### src/rtl/cpu_types_pkg.sv
// Shared CPU-side types: machine word, RAM handshake state and arbiter FSM state.
package cpu_types_pkg;

  typedef logic [31:0] word_t;

  typedef enum logic [1:0] {
    FREE   = 2'd0,
    BUSY   = 2'd1,
    ACCESS = 2'd2,
    ERROR  = 2'd3
  } ramstate_t;

  typedef enum logic [1:0] {
    IDLE  = 2'd0,
    DSERV = 2'd1,
    ISERV = 2'd2,
    ERR   = 2'd3
  } arb_state_t;

endpackage

### src/rtl/arb_timeout_counter.sv
// Counts stalled serve cycles; expired flags the last permitted stall cycle.
module arb_timeout_counter #(
  parameter int TIMEOUT = 64
) (
  input  logic clk,
  input  logic rst,
  input  logic clr,
  input  logic en,
  output logic expired
);

  localparam int W = (TIMEOUT > 1) ? $clog2(TIMEOUT) : 1;
  localparam logic [W-1:0] LAST = W'(TIMEOUT - 1);

  logic [W-1:0] count;

  always_ff @(posedge clk or posedge rst) begin
    if (rst) begin
      count <= '0;
    end else if (clr) begin
      count <= '0;
    end else if (en && count != LAST) begin
      count <= count + W'(1);
    end
  end

  assign expired = en && (count == LAST);

endmodule

### src/rtl/memory_arbiter_fsm.sv
// Serialises instruction fetches and data accesses onto the single RAM port,
// data first, with a starvation guard that eventually forces a fetch through.
module memory_arbiter_fsm
  import cpu_types_pkg::*;
#(
  parameter int TIMEOUT      = 64,
  parameter int STARVE_LIMIT = 4
) (
  input  logic      CLK,
  input  logic      nRST,
  input  logic      iREN,
  input  word_t     iaddr,
  input  logic      dREN,
  input  logic      dWEN,
  input  word_t     daddr,
  input  word_t     dstore,
  output logic      iwait,
  output logic      dwait,
  output word_t     iload,
  output word_t     dload,
  output logic      ramREN,
  output logic      ramWEN,
  output word_t     ramaddr,
  output word_t     ramstore,
  input  word_t     ramload,
  input  ramstate_t ramstate,
  output logic      arb_err
);

  localparam logic [1:0] S_IDLE  = IDLE;
  localparam logic [1:0] S_DSERV = DSERV;
  localparam logic [1:0] S_ISERV = ISERV;
  localparam logic [1:0] S_ERR   = ERR;

  localparam int SW = $clog2(STARVE_LIMIT + 1);
  localparam logic [SW-1:0] LIMIT = SW'(STARVE_LIMIT);

  logic [1:0]    state, next_state;
  logic [SW-1:0] dstreak, dstreak_next;
  logic          d_req, serving, dropped, starve;
  logic          d_done, i_done, tmo_expired;

  assign d_req   = dREN | dWEN;
  assign serving = (state == S_DSERV) || (state == S_ISERV);
  assign dropped = ((state == S_DSERV) && !d_req) || ((state == S_ISERV) && !iREN);
  assign starve  = (dstreak == LIMIT) && iREN;
  assign d_done  = (state == S_DSERV) && d_req && (ramstate == ACCESS);
  assign i_done  = (state == S_ISERV) && iREN && (ramstate == ACCESS);

  arb_timeout_counter #(.TIMEOUT(TIMEOUT)) u_timeout (
    .clk     (CLK),
    .rst     (nRST),
    .clr     (!serving),
    .en      (serving && (ramstate != ACCESS)),
    .expired (tmo_expired)
  );

  // NOTE: combinational blocks use blocking '=' with a default for every
  // output first, so no path leaves a signal unassigned and no latch forms.
  always_comb begin
    next_state = state;
    case (state)
      S_IDLE: begin
        if (starve)     next_state = S_ISERV;
        else if (d_req) next_state = S_DSERV;
        else if (iREN)  next_state = S_ISERV;
      end
      S_DSERV, S_ISERV: begin
        if (dropped)                     next_state = S_IDLE;
        else if (ramstate == ERROR)      next_state = S_ERR;
        else if (ramstate == ACCESS)     next_state = S_IDLE;
        else if (tmo_expired)            next_state = S_ERR;
      end
      default: next_state = S_IDLE;
    endcase
  end

  always_comb begin
    dstreak_next = dstreak;
    if (d_done) begin
      if (!iREN)                 dstreak_next = '0;
      else if (dstreak != LIMIT) dstreak_next = dstreak + SW'(1);
    end else if (i_done) begin
      dstreak_next = '0;
    end
  end

  // RAM-side outputs follow the state register, so an asynchronous reset
  // drops the enables without waiting for a clock edge.
  always_comb begin
    iwait    = 1'b1;
    dwait    = 1'b1;
    iload    = '0;
    dload    = '0;
    ramREN   = 1'b0;
    ramWEN   = 1'b0;
    ramaddr  = '0;
    ramstore = '0;
    case (state)
      S_DSERV: begin
        if (d_req) begin
          ramaddr  = daddr;
          ramstore = dstore;
          ramWEN   = dWEN;
          ramREN   = dREN & ~dWEN;
        end
        if (d_done) begin
          dwait = 1'b0;
          dload = dWEN ? '0 : ramload;
        end
      end
      S_ISERV: begin
        if (iREN) begin
          ramaddr = iaddr;
          ramREN  = 1'b1;
        end
        if (i_done) begin
          iwait = 1'b0;
          iload = ramload;
        end
      end
      default: ;
    endcase
  end

  // NOTE: state registers use non-blocking '<=' so every flop samples the
  // pre-edge values regardless of block ordering.
  always_ff @(posedge CLK or posedge nRST) begin
    if (nRST) begin
      state   <= S_IDLE;
      dstreak <= '0;
      arb_err <= 1'b0;
    end else begin
      state   <= next_state;
      dstreak <= dstreak_next;
      if (next_state == S_ERR) arb_err <= 1'b1;
    end
  end

endmodule

### config.mk
export PLATFORM = ihp-sg13g2
export DESIGN_NAME = memory_arbiter_fsm
export DESIGN_NICKNAME = d
export VERILOG_FILES = /design/src/rtl/cpu_types_pkg.sv /design/src/rtl/arb_timeout_counter.sv /design/src/rtl/memory_arbiter_fsm.sv
export SDC_FILE = /design/constraint.sdc
export NUM_CORES = 1
export LEC_CHECK = 0
export ABC_AREA = 1
export BUFFER_PORTS_ARGS = -buffer_cell sg13g2_buf_2
export CORE_MARGIN = 30
export CORE_UTILIZATION = 35
export DETAILED_ROUTE_END_ITERATION = 8
export GPL_ROUTABILITY_DRIVEN = 0
export GPL_TIMING_DRIVEN = 0
export PLACE_DENSITY_LB_ADDON = 0.08
export RECOVER_POWER = 100
export SLEW_MARGIN = 20
export SYNTH_ARGS = -nofsm -noshare
export SYNTH_HDL_FRONTEND = slang
export SYNTH_HIERARCHICAL = 1
export SYNTH_SLANG_ARGS = --single-unit
### constraint.sdc
create_clock -name CLK -period 1.3 [get_ports CLK]
set_input_delay 0.13 -clock CLK [delete_from_list [all_inputs] [get_ports CLK]]
set_output_delay 0.13 -clock CLK [all_outputs]
set_load 0.02 [all_outputs]
==> flow_summary_export.csv, run 1 <==
group,metric,value,unit
status,status,"complete, no violations",
power,leakage,219,nW
place,portBuffers,267,
routing,post_drt_wl_per_cell,29.6,um
routing,metal4_length,538,um
logic_synthesis,ys_ff_latch,12,
routing,num_vias,3214,
floorplan,initial_core_util,35.7,%
routing,wl,19.4,mm
routing,drt_iter0_drc,198,
sta,drv_fanout,0,
setup_path,worstSetupPathType,"reg2out",
finish,nets,791,
routing,viasPerCell,4.91,
logic_synthesis,avgSynthCellArea,9.09,sq um
logic_synthesis,synth.net_count,488,
finish,drive_above_1_share,50.3,%
logic_synthesis,ys_seq_area_share,18.3,%
logic_synthesis,synth_warnings,4,
finish,final_common_cell,"buf_2",
power,clock_power_share,5.6,%
hold_path,hp-class,"in2reg",
cts,cts-root-buf,"buf_4",
finish,final_cell_mix,"279 x buf_2, 80 x inv_1, 56 x nand2_1",
floorplan,taps,0,
power,swShare,48.5,%
cts,clockBufferDepth,2,
finish,diodes,0,
sta,setup_viol,0,
logic_synthesis,ys.flop_type,"dfrbpq_1",
routing,antenna_left,0,
floorplan,core,8980,sq um
grt,antenna_found_initial,0,
cts,ctsHoldBuffers,0,
grt,track_usage,10.1,%
sta,finalCriticalPeriod,1280,ps
grt,use_metal3,16.1,%
place,dp_hpwl,17.5,mm
setup_path,cp-end-kind,"primary output",
grt,use_metal4,0.113,%
grt,overflow,0,
setup_path,arrival,1150,ps
routing,wl_metal3,8.46,mm
grt,grt_max_degree,9,
cts,ctsHtreeMaxLevel,1,
cts,cts_buffers,3,
cts,cts_tree,"done",
finish,final_util,68.6,%
power,p_int,1.48,mW
power,vdd_drop_max,0.00784,V
cts,clk_latency,170,ps
power,p_per_area,468,nW/um^2
floorplan,ios,268,
place,dp_slack,-83.2,ps
power,p_sw,1.40,mW
sta,slew_headroom,91.4,%
floorplan,die_area,24300,sq um
grt,grt-busiest-layer,"Metal2",
sta,drv_slew,0,
logic_synthesis,synth_cell_types,19,
power,combPwrFrac,72.6,%
grt,first_global_vias,3098,
finish,flow.area_growth_from_synthesis,92.1,%
cts,clkSlewWorstSetupHoldPaths,40,ps
floorplan,die_height,156,um
logic_synthesis,syn_area,3210,sq um
power,seq_power_share,21.8,%
routing,drc,0,
sta,skew,1.27,ps
job,drv_cap,0,
setup_path,worstSetupStartpointType,"flip-flop",
sta,setup_ws,20.9,ps
grt,grt_pass1_wl,25.5,mm
floorplan,die_width,156,um
routing,wl_metal2,10.4,mm
sta,fmax,782,MHz
sta,tightest_slew,216,ps
logic_synthesis,postSynthCellCount,353,
sta,post-route-period-util,98.4,%
setup_path,cp_max_fo,8,
cts,clock_sinks,12,
routing,dr.pass1.iters,4,
sta,rsz0062_at_grt,"true",
setup_path,critical_path_required,1170,ps
sta,finalHoldViolations,0,
floorplan,rows,25,
finish,instances_no_fill,654,
grt,groute.layer.metal2.usage,25.3,%
place,dp_cells,638,
==> layer usage <==
metal / up-vias / part of all wire [%]
Metal4: 2 / 2.8
Metal3: 83 / 44
Metal1: 1672 / -
Metal5: - / 0.031
Metal2: 1457 / 53
==> critical path: stages (launching register included) <==
cell and delay [ps]:
dfrbpq_2 200, inv_2 40, nor2_2 80, nand2_2 90
nor2_2 110, inv_4 50, buf_2 90, buf_8 90
nor3_1 90, buf_2 140
==> power by group through the flow <==
stage	combinational, mW	sequential (mW)	clock [mW]
6_report	2.09	0.628	0.163
3_3_place_gp	1.82	0.640	0
2_1_floorplan	1.04	0.628	0
5_1_grt	2.25	0.632	0.176
4_1_cts	1.98	0.630	0.162
3_5_place_dp	1.90	0.641	0
==> final cells by class <==
type	instances	area (sq um)
inverters	85	479
repair buffers	298	2770
multi-input cells	237	2130
fillers	510	2820
plain buffers	19	156
clock buffers	3	43.5
flip-flops and latches	12	591
==> repair_timing <==
item,4_1_cts,5_1_grt
setup buffers,4,9
resized for setup,19,41
pin swaps,2,5
setup endpoints to repair,116,98
==> logic make-up (layout without fill, tap and decap cells) <==
logic type,Yosys count,count (layout),share of synthesized area (%)
flops,12,12,18.3
simple gates,198,198,51.0
compound gates,37,37,10.5
buf+inv,104,405,19.3
xor+xnor,2,2,0.905
==> cells in the mapped netlist, types with 2 or more instances <==
cell,instances,area share [%]
inv_1,84,14
nand2_1,56,13
nor2_1,47,11
nor3_1,37,10
o21ai_1,35,9.9
nor2b_1,32,9.0
nand3_1,14,4.0
dfrbpq_1,12,18
buf_2,10,2.8
buf_1,9,2.0
nand2_2,4,1.4
nor2_2,3,1.0
a21oi_1,2,0.57
nand4_1,2,0.68
xnor2_1,2,0.90
==> state kept, by name, summed over array words and instances (netlist names) <==
register	count
state	2
arb_err	1
dstreak	3
u_timeout/count	6
==> path summary, 6_finish.rpt <==
kind	from	end	slack, ps	depth (start not counted)
setup / recovery	state[0]	dload[12]	20	9
hold / removal	iREN	dstreak[1]	260	5
setup reg to reg	u_timeout/count[0]	arb_err	160	10
hold reg to reg	arb_err	arb_err	290	2
max in group asynchronous	nRST	u_timeout/count[2]	980	2
min in group asynchronous	nRST	state[0]	300	2
==> metrics by stage <==
step / power [mW] / hold WS [ps] / TNS (ps) / instance area, sq um
floorplan: 1.67 / 278 / 0 / 3210
global placement: 2.46 / 277 / -72.3 / 5630
detailed placement: 2.54 / 278 / -1360 / 5760
CTS: 2.77 / 256 / 0 / 5880
global route: 3.06 / 274 / -395 / 6160
finish: 2.88 / 263 / 0 / 6160
No activity file was read; power rests on OpenSTA's default activity.
==> run 2: changes to the inputs <==
Settings changed: ABC_AREA 1 to not set, CORE_UTILIZATION 35 to 33.
==> flow_summary_export.csv, run 2 <==
group,metric,value,unit
cts,cts_buffers,3,
finish,diodes,0,
grt,track_usage,10.0,%
power,p_per_area,510,nW/um^2
cts,clkSlewWorstSetupHoldPaths,40,ps
logic_synthesis,ys_seq_area_share,20.3,%
floorplan,initial_core_util,34.3,%
floorplan,die_area,23600,sq um
sta,slew_headroom,91.6,%
grt,first_global_vias,2770,
routing,viasPerCell,5.26,
cts,cts_tree,"done",
sta,setup_viol,0,
sta,post-route-period-util,99.3,%
sta,timing.hold.ws,226,ps
logic_synthesis,synthTopCellsByArea,"and2_1 32%, dfrbpq_1 20%, a22oi_1 12%",
place,dp_cells,544,
finish,fill_cells,361,
sta,fmax,774,MHz
job,drv_cap,0,
hold_path,hp-class,"in2reg",
logic_synthesis,postSynthCellCount,261,
place,dp_hpwl,16.7,mm
routing,antenna_left,0,
setup_path,cp_max_fo,8,
routing,post_drt_wl_per_cell,36.0,um
finish,flow.area_growth_from_synthesis,133,%
sta,tightest_slew,212,ps
logic_synthesis,synth.net_count,396,
setup_path,worstSetupPathType,"reg2out",
routing,drc,0,
setup_path,worstSetupStartpointType,"flip-flop",
cts,ctsHtreeMaxLevel,1,
logic_synthesis,avgSynthCellArea,11.1,sq um
logic_synthesis,synth_top_area_share,31.6,%
sta,rsz0062_at_grt,"true",
logic_synthesis,synth_cell_types,27,
logic_synthesis,yosys.area.top_type,"and2_1",
finish,final_cell_mix,"229 x buf_2, 93 x and2_1, 64 x buf_8",
grt,grt_pass1_wl,24.6,mm
cts,ctsHoldBuffers,0,
routing,drt_iter0_drc,193,
power,vdd_drop_max,0.00571,V
cts,cts-root-buf,"buf_4",
cts,clockBufferDepth,2,
sta,finalCriticalPeriod,1290,ps
logic_synthesis,synth.most_common_cell,"and2_1",
floorplan,die_height,154,um
finish,nets,706,
sta,finalHoldViolations,0,
logic_synthesis,synth_warnings,4,
grt,overflow,0,
finish,drive_above_1_share,56.8,%
finish,instances_no_fill,569,
floorplan,die_width,154,um
finish,largest_register_ffs,6,
routing,num_vias,2994,
logic_synthesis,ys.flop_type,"dfrbpq_1",
power,power.total,3.45,mW
logic_synthesis,netlist_top_cells_count,"101 x and2_1, 39 x inv_1, 32 x a22oi_1",
status,status,"complete, no violations",
routing,dr.pass1.iters,4,
cts,clk_latency,170,ps
power,leakage,199,nW
setup_path,cp-end-kind,"primary output",
finish,top_register,"u_timeout/count",
cts,clock_sinks,12,
finish,regArea,591,sq um
floorplan,rows,24,
sta,drv_slew,0,
finish,final_util,80.0,%
floorplan,taps,0,
sta,drv_fanout,0,
floorplan,ios,268,
floorplan,core,8450,sq um
finish,multi_input_area,1880,sq um
logic_synthesis,syn_area,2900,sq um
place,portBuffers,267,
grt,antenna_found_initial,0,
sta,skew,1.50,ps
logic_synthesis,ys_ff_latch,12,
finish,top_regs,"u_timeout/count: 6 flops, dstreak: 3 flops, state: 2 flops",
routing,wl,20.5,mm
grt,grt_max_degree,9,
place,placed_cell_area,5440,sq um
finish,fin_area,6760,sq um
setup_path,arrival,1160,ps
finish,final_common_cell,"buf_2",
setup_path,critical_path_required,1170,ps
[run 2: cells by family after synthesis]
kind of cell / share of synthesized area (%)
DFF: 20.3
buffers and inverters: 15.6
and+or+nand+nor: 44.6
AOI/OAI and AO/OA: 18.5
xor gates and xnor gates: 1.00
[run 2: worst paths after layout]
kind / start / endpoint / depth (start not counted) / slack [ps]
max: state[0] / dload[18] / 8 / 9
min in group asynchronous: nRST / u_timeout/count[0] / 2 / 300
max in group asynchronous: nRST / dstreak[1] / 2 / 980
min: ramstate[1] / arb_err / 3 / 230
min reg2reg: arb_err / arb_err / 2 / 290
max reg2reg: state[0] / state[1] / 7 / 60
[run 2: power breakdown]
group	switching [mW]	internal, mW	total [mW]
combinational	1.23	1.37	2.60
clock	0.0755	0.0849	0.160
sequential	0.0685	0.618	0.686
total	1.37	2.07	3.45
[run 2: final cells by class]
| class | count | area share, % |
|---|---|---|
| timing repair buffer | 306 | 55.3 |
| clock buffer | 3 | 0.644 |
| multi-input combinational | 192 | 27.8 |
| buffer | 17 | 4.40 |
| inverter | 39 | 3.14 |
| sequential | 12 | 8.75 |
[run 2: timing repair]
| action | 4_1_cts | 5_1_grt |
|---|---|---|
| setup buffers | 12 | 11 |
| gates resized for setup | 29 | 90 |
| pin swaps | 6 | 38 |
| endpoints found under the setup margin | 111 | 106 |
[run 2: critical path, stage by stage (launching register included)]
cell	delay [ps]
dfrbpq_2	220
buf_8	80
nand2b_1	80
nor3_2	120
buf_2	130
buf_8	90
buf_16	70
and2_1	110
buf_8	90
[run 2: metrics by stage]
| step | setup slack [ps] | setup TNS, ps |
|---|---|---|
| floorplan | 231 | 0 |
| global placement | 86.4 | 0 |
| detailed placement | -226 | -5950 |
| CTS | 0.512 | 0 |
| global route | -66.8 | -1470 |
| finish | 8.59 | 0 |
[run 2: layer usage]
layer | track usage (%) | vias up | routed length (um)
Metal3 | 15.5 | 82 | 8270
Metal5 | 0 | - | 0
Metal2 | 25.4 | 1445 | 11500
Metal1 | - | 1467 | -
Metal4 | 0.305 | 0 | 663
==> run 3: changes to the inputs <==
Settings changed: ABC_AREA set to 1, CELL_PAD_IN_SITES_DETAIL_PLACEMENT set to 0, CELL_PAD_IN_SITES_GLOBAL_PLACEMENT set to 1, CORE_UTILIZATION 33 to 18.
Clock period 1.3 ns to 1.1 ns, I/O delays scaled along.
==> flow_summary_export.csv, run 3 (synthesis results as in run 1) <==
group,metric,value,unit
sta,setup_ws,-151,ps
routing,viasPerCell,4.61,
floorplan,taps,0,
routing,drt_iter0_drc,143,
finish,final_common_cell,"buf_2",
routing,dr.pass1.iters,4,
setup_path,crit_buf_inv,5,
power,leakage,689,nW
hold_path,hp-class,"in2reg",
grt,first_global_vias,3275,
setup_path,arrival,1140,ps
status,status,"complete, but fails checks",
finish,top_register,"u_timeout/count",
floorplan,die_height,193,um
place,portBuffers,267,
routing,wl_metal2,10.9,mm
setup_path,critPathMaxStageDelay,200,ps
cts,clk_latency,180,ps
finish,fill_cells,1162,
routing,metal4_length,261,um
sta,finalHoldViolations,0,
sta,fmax,800,MHz
finish,final_cell_mix,"251 x buf_2, 79 x inv_1, 52 x nand2_1",
setup_path,crit_slowest_cell,"dfrbpq_2",
floorplan,rows,35,
setup_path,regToRegSetupSlack,-80,ps
cts,ctsHtreeMaxLevel,1,
routing,wl_metal3,9.17,mm
setup_path,cp-end-kind,"primary output",
grt,antenna_found_initial,0,
setup_path,crit_family,"buffers and inverters",
routing,wl,20.4,mm
grt,grt_pass1_wl,26.8,mm
finish,flow.area_growth_from_synthesis,136,%
finish,diodes,0,
finish,nets,822,
sta,rsz0062_at_grt,"true",
setup_path,crit_chain,"inv_4, nor2_2, nand2_2, nor2_2, inv_4, buf_8, buf_16, nor3_2, buf_2",
place,dp_cells,638,
floorplan,die_area,37400,sq um
finish,top_regs,"u_timeout/count: 6 flops, dstreak: 3 flops, state: 2 flops",
sta,drv_slew,0,
finish,instances_no_fill,685,
finish,largest_register_ffs,6,
sta,tightest_slew,257,ps
setup_path,worstSetupStartpointType,"flip-flop",
sta,drv_fanout,0,
sta,setup_viol,119,
floorplan,die_width,193,um
finish,drive_above_1_share,58.2,%
power,vdd_drop_max,0.00639,V
floorplan,core,17600,sq um
floorplan,initial_core_util,18.2,%
sta,fin_setup_tns,-10840,ps
setup_path,cp_max_fo,8,
finish,multi_input_area,2380,sq um
finish,regArea,597,sq um
status,violations,"negative setup slack",
power,p_per_area,500,nW/um^2
cts,clockBufferDepth,2,
setup_path,critical_path_required,990,ps
sta,post-route-period-util,114,%
routing,drc,0,
setup_path,worstSetupPathType,"reg2out",
grt,track_usage,6.82,%
place,dp_hpwl,17.4,mm
cts,clkSlewWorstSetupHoldPaths,40,ps
sta,slew_headroom,89.8,%
grt,grt_max_degree,9,
routing,post_drt_wl_per_cell,29.7,um
cts,cts_buffers,3,
routing,antenna_left,0,
cts,cts_tree,"done",
cts,clock_sinks,12,
grt,overflow,0,
floorplan,ios,268,
sta,skew,6.58,ps
sta,finalCriticalPeriod,1250,ps
job,drv_cap,0,
routing,num_vias,3160,
cts,cts-root-buf,"buf_4",
-- run 3: worst min-delay path, cell delays in order --
cell     delay (ps)
buf_2            80
inv_1            60
nor2_2           50
nand2_1          30
o21ai_1          50
-- run 3: worst paths after layout --
| kind | to | depth (start not counted) | start |
|---|---|---|---|
| worst max register to register | dstreak[0] | 11 | state[0] |
| worst min-delay path | dstreak[1] | 5 | iREN |
| max in group asynchronous | u_timeout/count[0] | 2 | nRST |
| min in group asynchronous | state[1] | 2 | nRST |
| worst min register to register | arb_err | 2 | arb_err |
| worst max-delay path | dload[27] | 9 | state[0] |
-- run 3: metal layers --
layer	global-route usage [%]	up-vias	part of all wire [%]
Metal5	0	-	0
Metal4	0	0	1.3
Metal3	11.0	28	45
Metal2	17.0	1397	54
Metal1	-	1735	-
-- run 3: timing repair --
item	CTS	global route
endpoints found under the hold margin	0	0
endpoints found under the setup margin	140	138
hold buffers	0	0
pin swaps	11	13
cloned	0	0
setup buffers	51	29
resized for setup	147	46
-- run 3: area by class of cell --
class	count	share of cell area, %
inverters	85	6.40
clock buffers	3	0.575
plain buffers	17	3.28
multi-input cells	237	31.4
repair buffers	331	50.5
flip-flops and latches	12	7.89
-- run 3: power by group --
part | internal [mW] | switching (mW)
Combinational | 1.23 | 1.61
Sequential | 0.703 | 0.0440
Clock | 0.101 | 0.0964
-- run 3: through the flow --
step           cell area [sq um]  worst slack [ps]  total power [mW]  hold WS (ps)  utilization (%)
3_5_place_dp                5760              -287              3.03           277             32.8
4_1_cts                     7170              -140              3.74           241             40.8
3_3_place_gp                5630              -252              2.97           279             32.0
2_1_floorplan               3210              11.3              1.98           278                -
5_1_grt                     7570              -238              4.04           272             43.0
6_report                    7570              -151              3.78           245             43.0
